--- src/rtl/adder_tree_scheduler.sv ---
`default_nettype none
// ============================================================================
//  Module   : adder_tree_scheduler
//  Purpose  : Sequences one shared combinational NUM_NODES-wide adder tree to
//             form a long fixed-point sum of NUM_NODES*NUM_CHUNKS terms (for
//             example an RBM neuron pre-activation). One chunk of operands is
//             read per cycle from a 1-cycle-latency memory, passed straight to
//             the tree, and the tree's partial sums are accumulated onto a
//             bias captured at job start.
//
//  Ports    :
//    clk          in   machine clock, rising-edge active
//    rst          in   asynchronous, active-high reset
//    start        in   job request, sampled only while idle
//    bias         in   accumulator seed, captured on an accepted start
//    busy         out  high while a job is running or completing
//    done         out  one-cycle pulse, result valid while high
//    result       out  final sum, held until the next accepted start
//    rd_en        out  memory read strobe
//    chunk_addr   out  chunk index being read
//    chunk_data   in   memory read data, valid the cycle after rd_en
//    tree_addends out  operands presented to the shared adder tree
//    tree_result  in   combinational tree sum of tree_addends
//
//  Revision : 1.0  initial release
// ============================================================================
module adder_tree_scheduler #(
    parameter int PRECISION_BITS = 32,
    parameter int NUM_NODES      = 4,
    parameter int NUM_CHUNKS     = 4,
    parameter int ADDR_BITS      = (NUM_CHUNKS > 1) ? $clog2(NUM_CHUNKS) : 1,
    parameter int RBM_CLOCK_FREQ = 50_000_000
) (
    input  logic                                clk,
    input  logic                                rst,
    input  logic                                start,
    input  logic [PRECISION_BITS-1:0]           bias,
    output logic                                busy,
    output logic                                done,
    output logic [PRECISION_BITS-1:0]           result,
    output logic                                rd_en,
    output logic [ADDR_BITS-1:0]                chunk_addr,
    input  logic [PRECISION_BITS*NUM_NODES-1:0] chunk_data,
    output logic [PRECISION_BITS*NUM_NODES-1:0] tree_addends,
    input  logic [PRECISION_BITS-1:0]           tree_result
);

    // ------------------------------------------------------------------------
    // Constants
    // ------------------------------------------------------------------------
    // The issue counter runs from 0 up to NUM_CHUNKS inclusive, so it needs
    // one bit more than the chunk address.
    localparam int                    c_cnt_bits   = ADDR_BITS + 1;
    localparam logic [c_cnt_bits-1:0] c_num_chunks = c_cnt_bits'(NUM_CHUNKS);
    localparam logic [c_cnt_bits-1:0] c_cnt_one    = c_cnt_bits'(1);

    localparam logic [1:0] c_st_idle = 2'd0;
    localparam logic [1:0] c_st_run  = 2'd1;
    localparam logic [1:0] c_st_done = 2'd2;

    // ------------------------------------------------------------------------
    // Registers and wires
    // ------------------------------------------------------------------------
    logic [1:0]                r_state;
    logic [1:0]                w_state_next;

    logic [PRECISION_BITS-1:0] r_acc;
    logic [PRECISION_BITS-1:0] r_result;
    logic                      r_rd_en;
    logic [ADDR_BITS-1:0]      r_chunk_addr;
    logic [c_cnt_bits-1:0]     r_issue_cnt;
    logic                      r_vld;

    logic                      w_accept;
    logic [c_cnt_bits-1:0]     w_next_cnt;
    logic                      w_more;
    logic                      w_last_chunk;
    logic [PRECISION_BITS-1:0] w_acc_sum;

    // ------------------------------------------------------------------------
    // Tree path: a pure pass-through, the block adds no latency here. The
    // clock frequency only documents the build, so both arms are identical.
    // ------------------------------------------------------------------------
    generate
        if (RBM_CLOCK_FREQ > 0) begin : g_tree_path
            assign tree_addends = chunk_data;
        end else begin : g_tree_path_nofreq
            assign tree_addends = chunk_data;
        end
    endgenerate

    // ------------------------------------------------------------------------
    // Control decode
    // ------------------------------------------------------------------------
    assign w_accept   = (r_state == c_st_idle) && start;
    assign w_next_cnt = r_issue_cnt + c_cnt_one;
    assign w_more     = (w_next_cnt < c_num_chunks);

    // vld is rd_en delayed by one cycle, so the only cycle with vld high and
    // rd_en already low is the one carrying the final chunk's tree sum.
    assign w_last_chunk = r_vld && !r_rd_en;

    // Two's-complement wrap-around is intended; no saturation.
    assign w_acc_sum = r_acc + tree_result;

    // ------------------------------------------------------------------------
    // FSM: state register
    // ------------------------------------------------------------------------
    always_ff @(posedge clk or posedge rst) begin
        if (rst) begin
            r_state <= c_st_idle;
        end else begin
            r_state <= w_state_next;
        end
    end

    // ------------------------------------------------------------------------
    // FSM: next-state logic
    // ------------------------------------------------------------------------
    always_comb begin
        w_state_next = r_state;
        case (r_state)
            c_st_idle: begin
                if (start) begin
                    w_state_next = c_st_run;
                end
            end
            c_st_run: begin
                if (w_last_chunk) begin
                    w_state_next = c_st_done;
                end
            end
            c_st_done: begin
                // DONE lasts exactly one cycle; start is not looked at here.
                w_state_next = c_st_idle;
            end
            default: begin
                w_state_next = c_st_idle;
            end
        endcase
    end

    // ------------------------------------------------------------------------
    // FSM: outputs, decoded from the registered state so they fall to zero
    // as soon as reset is asserted.
    // ------------------------------------------------------------------------
    always_comb begin
        busy = 1'b0;
        done = 1'b0;
        case (r_state)
            c_st_run: begin
                busy = 1'b1;
            end
            c_st_done: begin
                busy = 1'b1;
                done = 1'b1;
            end
            default: begin
                busy = 1'b0;
                done = 1'b0;
            end
        endcase
    end

    // ------------------------------------------------------------------------
    // Datapath: read issue, accumulation and result capture
    // ------------------------------------------------------------------------
    always_ff @(posedge clk or posedge rst) begin
        if (rst) begin
            r_acc        <= '0;
            r_result     <= '0;
            r_rd_en      <= 1'b0;
            r_chunk_addr <= '0;
            r_issue_cnt  <= '0;
            r_vld        <= 1'b0;
        end else begin
            if (w_accept) begin
                // Seed the job; address 0 is presented in the first RUN cycle.
                r_acc        <= bias;
                r_issue_cnt  <= '0;
                r_rd_en      <= 1'b1;
                r_chunk_addr <= '0;
                r_vld        <= 1'b0;
            end else if (r_state == c_st_run) begin
                r_vld <= r_rd_en;

                if (r_rd_en) begin
                    // Each issued address is held for one cycle; after the
                    // last one the strobe drops and the address is left alone.
                    r_issue_cnt <= w_next_cnt;
                    r_rd_en     <= w_more;
                    if (w_more) begin
                        r_chunk_addr <= w_next_cnt[ADDR_BITS-1:0];
                    end
                end

                if (r_vld) begin
                    r_acc <= w_acc_sum;
                end

                if (w_last_chunk) begin
                    r_result <= w_acc_sum;
                end
            end
        end
    end

    assign result     = r_result;
    assign rd_en      = r_rd_en;
    assign chunk_addr = r_chunk_addr;

endmodule
`default_nettype wire
--- config.mk ---
export PLATFORM = asap7
export DESIGN_NAME = adder_tree_scheduler
export DESIGN_NICKNAME = d
export VERILOG_FILES = /design/src/rtl/adder_tree_scheduler.sv
export SDC_FILE = /design/constraint.sdc
export NUM_CORES = 1
export LEC_CHECK = 0
export BUFFER_PORTS_ARGS = -buffer_cell BUFx2_ASAP7_75t_R
export CAP_MARGIN = 30
export CORE_MARGIN = 1.5
export CORE_UTILIZATION = 49
export CORNER = TC
export CTS_CLUSTER_SIZE = 16
export DETAILED_ROUTE_END_ITERATION = 8
export MAX_ROUTING_LAYER = M5
export PLACE_DENSITY = 0.95
export SETUP_SLACK_MARGIN = 5.0
export SKIP_LAST_GASP = 1
export SLEW_MARGIN = 25
export SYNTH_ARGS = -nofsm -noshare
export SYNTH_HDL_FRONTEND = slang
export SYNTH_SLANG_ARGS = --single-unit
export TNS_END_PERCENT = 20
--- constraint.sdc ---
# times in ps, capacitances in fF
create_clock -name clk -period 585 [get_ports clk]
set_clock_uncertainty 15 [all_clocks]
set_input_delay 29.25 -clock clk [delete_from_list [all_inputs] [get_ports clk]]
set_output_delay 29.25 -clock clk [all_outputs]
set_load 1 [all_outputs]
==> impl_metrics.ini, run 1 <==
[global_route]
grt_pass1_wl_mm = 3.17
grt_overflow = 0
grt_pass1_vias = 6316
grt_max_degree = 42
grt_usage = 0.113

[sta]
setup_viol_count_final = 0
maxSlewHeadroom = 0.285
drv_slew = 0
tightest_slew_ps = 229
fin_crit_sh = 0.806
hold_violations = 0
rsz0062_at_grt = no
hold_slack_ps = 2.54
fmax_mhz = 2120
layout_min_cycle_time_ps = 472
fin_tns_setup_ps = 0

[clock_network]
cts_resized = 0
cts_sinks = 73
cts_tree = done
clockBufferDepth = 2
clk_pin_slew_ps = 24
cts_hold_buf = 40
htreeDepth = 3
insertion_delay_ps = 65
cts_root_buf = BUFx4
cts_made_buffers = 9
cts_setup_buffers = 0

[power_and_ir_drop]
p_seq_frac = 0.234
sw_frac_of_total = 0.395
p_sw_uw = 500
power_frac_comb = 0.689
clkPwrFrac = 0.076
ir_worst_vdd_uv = 3180
p_leak_nw = 68.9
p_int_uw = 767
p_per_area_mw_per_mm2 = 12600

[detailed_routing]
viasPerCell = 7.30
wire_per_inst_um = 2.16
drtPass1Iterations = 4
via_count = 6939
wl_mm = 2.05
first_iter_violations = 167
drc = 0
antenna_left = 0

[layout]
n_fill_cell = 945
drive_gt1_frac = 0.486
final_cells = 951
syn2layout_area_growth_pct = 8.76
fin_nets = 1043
fin_util = 0.542
diodes = 0

[critical_path]
worstSetupPathType = flip-flop to flip-flop
critical_path.max_fanout = 6
start_kind = flip-flop
cp.arrival_ps = 503
worst_ep_required_time_ps = 616
worstSetupEndpointType = flip-flop

[floorplan]
io_pins = 360
core-area_um2 = 185
rows = 50
die-area_um2 = 280
start_util = 0.499
die_width_um = 16.7
die_y_um = 16.7

[yosys]
ys_seq_area_frac = 0.300
yosysWarnings = 1
synth_cell_type_count = 37
syn_area_per_cell_um2 = 0.121
ys_ff_latch = 73
syn_area_um2 = 92.4
syn_inst = 761

[worst_hold_path]
worstHoldPathType = primary input to flip-flop

[placement]
hpwlAfterDp_mm = 1.59
port_buffers = 103
dp_cells = 894
gp_congestion = 0.596

[job]
drv_cap = 0

[outcome]
status = complete, no violations
## registers in the layout (all words and copies together) (netlist names)
| name | flops |
|---|---|
| r_acc | 32 |
| rd_en | 1 |
| result | 32 |
| r_state | 2 |
| r_issue_cnt | 3 |
| r_vld | 1 |
| chunk_addr | 2 |
## area by class of cell
cell class / instances / area, um^2 / area share
multi-input cells: 448 / 49.8 / 0.496
repair buffers: 151 / 11.2 / 0.112
clock buffers: 13 / 1.44 / 0.0144
clock inverters: 2 / 0.146 / 0.00145
tie cells: 73 / 3.19 / 0.0318
flip-flops and latches: 73 / 27.7 / 0.276
well taps: 100 / 2.92 / 0.0290
inverters: 91 / 4.01 / 0.0399
## cell usage after synthesis, drive strengths merged
cell,instances,share of area
NAND2,23,0.022
OR2,28,0.027
AND2,77,0.073
AOI221,1,0.0022
OA211,31,0.039
OA22,2,0.0032
OAI21,5,0.0063
AOI211,2,0.0038
MAJ,12,0.017
INV,91,0.043
AND4,4,0.0044
NAND3,3,0.0052
FA,1,0.0022
AO21,60,0.057
TIEHI,1,0.00047
OA31,2,0.0047
OA221,1,0.0025
AO22,8,0.011
AND3,32,0.030
AO211,3,0.0076
XNOR2,49,0.085
BUF,148,0.12
AOI21,10,0.013
OR3,15,0.014
DFFASRHQN,73,0.30
NOR2,6,0.0057
AND5,1,0.0013
OA21,25,0.028
AO221,21,0.033
AO222,1,0.0019
AOI22,1,0.0016
AO32,8,0.010
OA222,1,0.0019
XOR2,15,0.026
## routing by layer
layer  wire length [um]  vias up  track usage
M2                  719     3637        0.190
M5                  127        0       0.0379
M4                  258      284       0.0330
M1                    -     2512            -
M3                  947      506        0.167
M7                    0        -            -
M6                    0        0            -
## cells by family after synthesis
kind of cell / share of synthesized area
buffers and inverters: 0.160
AO/OA/AOI/OAI: 0.227
flip-flops: 0.300
adder cells (fa/ha/maj): 0.0193
XOR/XNOR: 0.111
other: 0.000474
AND/OR/NAND/NOR: 0.183
## final timing paths
| kind | startpoint | to | slack, ps | cells past startpoint |
|---|---|---|---|---|
| worst max-delay path | r_acc[0]$_DFFE_PP0P_ | r_acc[30]$_DFFE_PP0P_ | 113 | 13 |
| worst min-delay path | bias[19] | r_acc[19]$_DFFE_PP0P_ | 3 | 5 |
| worst max register to register | r_acc[0]$_DFFE_PP0P_ | r_acc[30]$_DFFE_PP0P_ | 113 | 13 |
| worst min register to register | r_issue_cnt[2]$_DFFE_PP0P_ | r_issue_cnt[2]$_DFFE_PP0P_ | 52 | 1 |
| max in group asynchronous | rst | r_acc[6]$_DFFE_PP0P_ | 412 | 4 |
| min in group asynchronous | rst | result[13]$_DFFE_PP0P_ | 5 | 3 |
## worst max-delay path, stage by stage, from the launching register on
cell and delay (ps):
DFFASRHQNx1 57, INVx1 18, NAND2x1 23, INVx1 15, FAx1 30, INVx1 19
AO221x1 39, AND4x1 27, OA211x2 34, OA211x2 32, OR3x2 46, AO221x1 36
XOR2x2 36, AO221x1 25
## per-stage QoR
stage                     worst slack, ps  cell area [um^2]  power, mW
after floorplan                       139              95.5       1.05
after global placement                121              95.5       1.15
after detailed placement              114              95.8       1.16
after CTS                             114               100       1.27
after global routing                 99.2               100       1.32
final                                 113               100       1.27
## cells in the final DEF (no fill, tap or decap), types with 9 or more instances in the layout
master,n
MAJx2,12
AO21x1,60
DFFASRHQNx1,73
XNOR2x2,47
OR3x1,14
AND2x2,77
OR2x2,28
BUFx4,9
OA211x2,31
INVx1,89
AND3x1,32
OA21x2,25
NAND2x1,23
XOR2x2,15
BUFx2,147
TIEHIx1,73
AOI21x1,10
AO221x1,21
## power by group through the flow
stage	Combinational [mW]	Clock (mW)	Sequential [mW]
CTS	0.872	0.0974	0.297
global route	0.912	0.102	0.301
global placement	0.848	0	0.299
finish	0.874	0.0966	0.297
floorplan	0.759	0	0.295
detailed placement	0.863	0	0.301
(Power assumes the default switching activity.)
==> run 2, diff against run 1 <==
- ABC_AREA: default -> 1
- CORE_UTILIZATION: 49 -> 51
- clock period: 585 -> 450 ps (I/O delays scaled with it)
==> run 2 against run 1 <==
Effect of this change: die area increased by 12%; combinational power up 53%; wire length rose by 21%; area after synthesis is 20% higher; sequential share of layout area shrank 5.2 points; largest power group unchanged.
==> impl_metrics.ini, run 2 <==
[layout]
diodes = 0
fin_nets = 1293
design_area_um2 = 124
syn2layout_area_growth_pct = 11.8
mostFrequentLayoutCell = BUFx2
n_fill_cell = 957
final_cells = 1210
layout_common_cells = BUFx2, INVx1, NOR2x1, NAND2x1, AOI21x1
drive_gt1_frac = 0.310
fin_util = 0.577

[critical_path]
worst-path-stages = 11
worstSetupEndpointType = flip-flop
worstSetupPathType = flip-flop to flip-flop
max_stage_delay_ps = 72
critPathTopFamily = compound AO/OA/AOI/OAI gates
slowest_stage = DFFASRHQNx1
crit_chain = INVx1 > NAND2x1 > INVx1 > FAx1 > NOR2x1 > AOI21x1 > NOR2x1 > OAI21x1 > OAI21x1 > XOR2x2 > OAI21x1
worst_ep_required_time_ps = 482
path_buf_inv = 2
critical_path.max_fanout = 3
rr_worst_depth = 11
crit_top_cell = OAI21x1
cp.arrival_ps = 417
start_kind = flip-flop

[detailed_routing]
antenna_left = 0
wl_mm = 2.49
viasPerCell = 6.96
first_iter_violations = 131
via_count = 8419
drtPass1Iterations = 5
wire_per_inst_um = 2.05
drc = 0

[sta]
setup_viol_count_final = 0
drv_slew = 0
rsz0062_at_grt = no
fin_tns_setup_ps = 0
hold_slack_ps = 1.36
fin_crit_sh = 0.856
setup_ws_ps = 64.8
fmax_mhz = 2600
maxSlewHeadroom = 0.506
tightest_slew_ps = 158
hold_violations = 0
layout_min_cycle_time_ps = 385

[clock_network]
cts_resized = 0
cts_hold_buf = 93
cts_setup_buffers = 0
htreeDepth = 3
cts_tree = done
cts_made_buffers = 9
cts_sinks = 73
cts_root_buf = BUFx4
clockBufferDepth = 2
clk_pin_slew_ps = 28
insertion_delay_ps = 69

[yosys]
ys_ff_latch = 73
yosysWarnings = 1
syn_area_per_cell_um2 = 0.116
yosys.area.top_type_share = 0.250
ys_seq_area_frac = 0.250
synth_top_area_cell = DFFASRHQNx1
synth_ff_type = DFFASRHQNx1
yosys-top-cells-area = DFFASRHQNx1, AOI21x1, BUFx2
synth_cell_type_count = 31
syn_inst = 951
yosysMostFrequentCell = BUFx2
syn_area_um2 = 110
synth_common_cells = BUFx2, INVx1, NOR2x1
async_flop_share = 1.00

[power_and_ir_drop]
total_power_mw = 1.87
p_leak_nw = 82.2
sw_frac_of_total = 0.515
p_per_area_mw_per_mm2 = 15100
p_sw_uw = 961
ir_worst_vdd_uv = 3820
power_frac_comb = 0.715
clkPwrFrac = 0.072
p_seq_frac = 0.212
p_int_uw = 906

[global_route]
grt_overflow = 0
grt_pass1_wl_mm = 3.88
grt_max_degree = 53
grt_usage = 0.122
grt_pass1_vias = 7802

[placement]
hpwlAfterDp_mm = 1.95
placed_area_um2 = 114
dp_cells = 1096
gp_congestion = 0.648
place_ws_ps = 71.4
port_buffers = 103

[floorplan]
core-area_um2 = 214
die-area_um2 = 314
die_y_um = 17.7
rows = 54
die_width_um = 17.7
start_util = 0.516
io_pins = 360

[outcome]
status = complete, no violations

[job]
drv_cap = 0

[worst_hold_path]
whs_path_depth = 4
worstHoldPathType = primary input to flip-flop
run 2: cells by family after synthesis:
group / share of synthesized area
other: 0.000396
buffers and inverters: 0.155
adders and majority gates: 0.00185
AOI/OAI and AO/OA: 0.258
xor gates and xnor gates: 0.0946
and+or+nand+nor: 0.240
DFF: 0.250
run 2: routing by layer:
layer	track usage	vias up	wire (um)
M2	0.201	4336	798
M6	-	0	0
M3	0.190	648	1210
M1	-	3081	-
M5	0.0368	0	148
M7	-	-	0
M4	0.0313	354	324
run 2: path summary, 6_finish.rpt:
kind	from	to	slack, ps
min	tree_result[12]	r_acc[12]$_DFFE_PP0P_	1
max reg2reg	r_acc[0]$_DFFE_PP0P_	r_acc[28]$_DFFE_PP0P_	65
max	r_acc[0]$_DFFE_PP0P_	r_acc[28]$_DFFE_PP0P_	65
min in group asynchronous	rst	r_state[0]$_DFFE_PP0P_	13
max in group asynchronous	rst	r_acc[16]$_DFFE_PP0P_	297
min reg2reg	r_acc[0]$_DFFE_PP0P_	r_acc[0]$_DFFE_PP0P_	50
run 2: worst min-delay path: stages:
cell,delay (ps)
BUFx2,21
XNOR2x2,30
XOR2x1,17
OAI21x1,11
run 2: power by group through the flow:
stage / sequential [mW] / combinational, mW / clock [mW]
after detailed placement: 0.400 / 1.27 / 0
after floorplan: 0.391 / 1.11 / 0
final: 0.396 / 1.34 / 0.135
after global placement: 0.398 / 1.25 / 0
after global routing: 0.401 / 1.39 / 0.142
after CTS: 0.395 / 1.32 / 0.136
run 2: layout make-up:
type / count / area, um^2 / share of cell area
well taps: 108 / 3.15 / 0.0255
flip-flops and latches: 73 / 27.7 / 0.224
inverters: 144 / 6.44 / 0.0522
repair buffers: 208 / 15.8 / 0.128
multi-input cells: 588 / 65.6 / 0.531
clock buffers: 10 / 1.12 / 0.00909
tie cells: 73 / 3.19 / 0.0258
clock inverters: 6 / 0.612 / 0.00496
==> run 3, diff against run 2 <==
- TNS_END_PERCENT: 20 -> 1
- clock period: 450 -> 394 ps (I/O delays scaled with it)
==> run 3 against run 2 <==
Effect of this change: via count fell by 1.6%; sequential power grew 14%; critical path type unchanged; sequential share of layout area about the same; power is 14% higher; non-clock buffer count increased by 3; highest routed layer unchanged.
==> impl_metrics.ini, run 3 (same netlist as run 2, synthesis figures left out) <==
[job]
drv_cap = 0

[power_and_ir_drop]
ir_worst_vdd_uv = 4080
p_leak_nw = 81.9
p_per_area_mw_per_mm2 = 17300

[critical_path]
worstSetupEndpoint = r_acc[30]$_DFFE_PP0P_
max_stage_delay_ps = 64
critPathTopFamily = simple AND/OR/NAND/NOR gates
cp.arrival_ps = 407
slowest_stage = DFFASRHQNx1
crit_chain = INVx1 > NAND2x1 > INVx1 > FAx1 > NOR2x1 > NAND2x1 > AOI21x1 > NAND2x1 > AOI21x1 > OAI21x1 > NAND2x1 > OAI21x1 > BUFx2
worst-path-stages = 13
path_buf_inv = 3
r2r_start = r_acc[0]$_DFFE_PP0P_
worstSetupEndpointType = flip-flop
critical_path.max_fanout = 3
start_kind = flip-flop
rr_worst_depth = 13
cp-startpoint = r_acc[0]$_DFFE_PP0P_
crit_top_cell = NAND2x1
worstSetupPathType = flip-flop to flip-flop
worst_ep_required_time_ps = 429
rrSetupSlack_ps = 22
r2r_end = r_acc[30]$_DFFE_PP0P_

[placement]
place_ws_ps = 32.3
port_buffers = 103
gp_congestion = 0.647
hpwlAfterDp_mm = 1.93

[detailed_routing]
antenna_left = 0
drtPass1Iterations = 4
viasPerCell = 6.83
drc = 0
via_count = 8284
wl_mm = 2.43
first_iter_violations = 89
wire_per_inst_um = 2.00

[global_route]
grt_pass1_vias = 7765
grt_usage = 0.121
grt_pass1_wl_mm = 3.85
grt_overflow = 0
grt_max_degree = 43

[layout]
fin_util = 0.577
mostFrequentLayoutCell = BUFx2
diodes = 0
drive_gt1_frac = 0.312
fin_nets = 1296
layout_common_cells = BUFx2, INVx1, NOR2x1, NAND2x1, AOI21x1
syn2layout_area_growth_pct = 11.9

[sta]
setup_ws_ps = 22.4
layout_min_cycle_time_ps = 372
setup_viol_count_final = 0
fmax_mhz = 2690
fin_crit_sh = 0.943
hold_violations = 0
tightest_slew_ps = 139
drv_slew = 0
hold_slack_ps = 1.94
fin_tns_setup_ps = 0
rsz0062_at_grt = no
maxSlewHeadroom = 0.567

[clock_network]
cts_root_buf = BUFx4
cts_sinks = 73
cts_made_buffers = 9
cts_resized = 0
clk_pin_slew_ps = 28
cts_tree = done
cts_setup_buffers = 0
clockBufferDepth = 2
htreeDepth = 3
insertion_delay_ps = 67
cts_hold_buf = 98

[worst_hold_path]
hold_start = tree_result[29]
worstHoldPathType = primary input to flip-flop

[floorplan]
die-area_um2 = 314
core-area_um2 = 214
die_y_um = 17.7
rows = 54
die_width_um = 17.7
start_util = 0.516
io_pins = 360

[outcome]
status = complete, no violations
==> run 3: cell types whose count changed in the layout (fill, tap and decap cells not counted), sizes merged <==
cell,previous run,this run
CKINVDC,0,1
INV,150,149
BUF,218,221
==> run 3: final cells by class <==
| type | instances | area, um^2 |
|---|---|---|
| tap | 108 | 3.15 |
| sequential | 73 | 27.7 |
| multi-input combinational | 588 | 65.6 |
| inverter | 144 | 6.44 |
| clock inverter | 6 | 0.816 |
| fill | 951 | 90.5 |
| timing repair buffer | 211 | 15.6 |
| clock buffer | 10 | 1.12 |
| tie | 73 | 3.19 |
==> run 3: metal layers <==
| layer | GRT usage | wire length (um) | up-vias |
|---|---|---|---|
| M3 | 0.187 | 1180 | 536 |
| M2 | 0.201 | 824 | 4315 |
| M1 | - | - | 3088 |
| M4 | 0.0320 | 291 | 345 |
| M7 | - | 0 | - |
| M5 | 0.0338 | 135 | 0 |
| M6 | - | 0 | 0 |
==> run 3: per-stage QoR <==
stage	area (um^2)	total power, mW	std cells
6_report	124	2.13	1213
5_1_grt	124	2.21	1213
4_1_cts	124	2.12	1213
3_5_place_dp	115	1.91	1099
3_3_place_gp	115	1.89	1099
2_1_floorplan	114	1.72	1023
==> run 3: worst min-delay path by stage <==
stage,end,slack (ps),cells after the start
finish,r_acc[29]$_DFFE_PP0P_,2,5
detailed placement,tree_addends[103],24,0
floorplan,r_acc[28]$_DFFE_PP0P_,11,2
CTS,r_acc[29]$_DFFE_PP0P_,0.2,5
global route,r_acc[29]$_DFFE_PP0P_,1,5
global placement,tree_addends[103],24,0
==> run 3: worst min-delay path, cell delays in order <==
cell and delay (ps):
BUFx2 15, XNOR2x2 27, OAI21x1 9, NAND2x1 18
OAI21x1 11
==> run 3: power breakdown <==
group	switching, mW	internal [mW]
registers	0.0804	0.370
clock network	0.0922	0.0610
logic	0.921	0.610
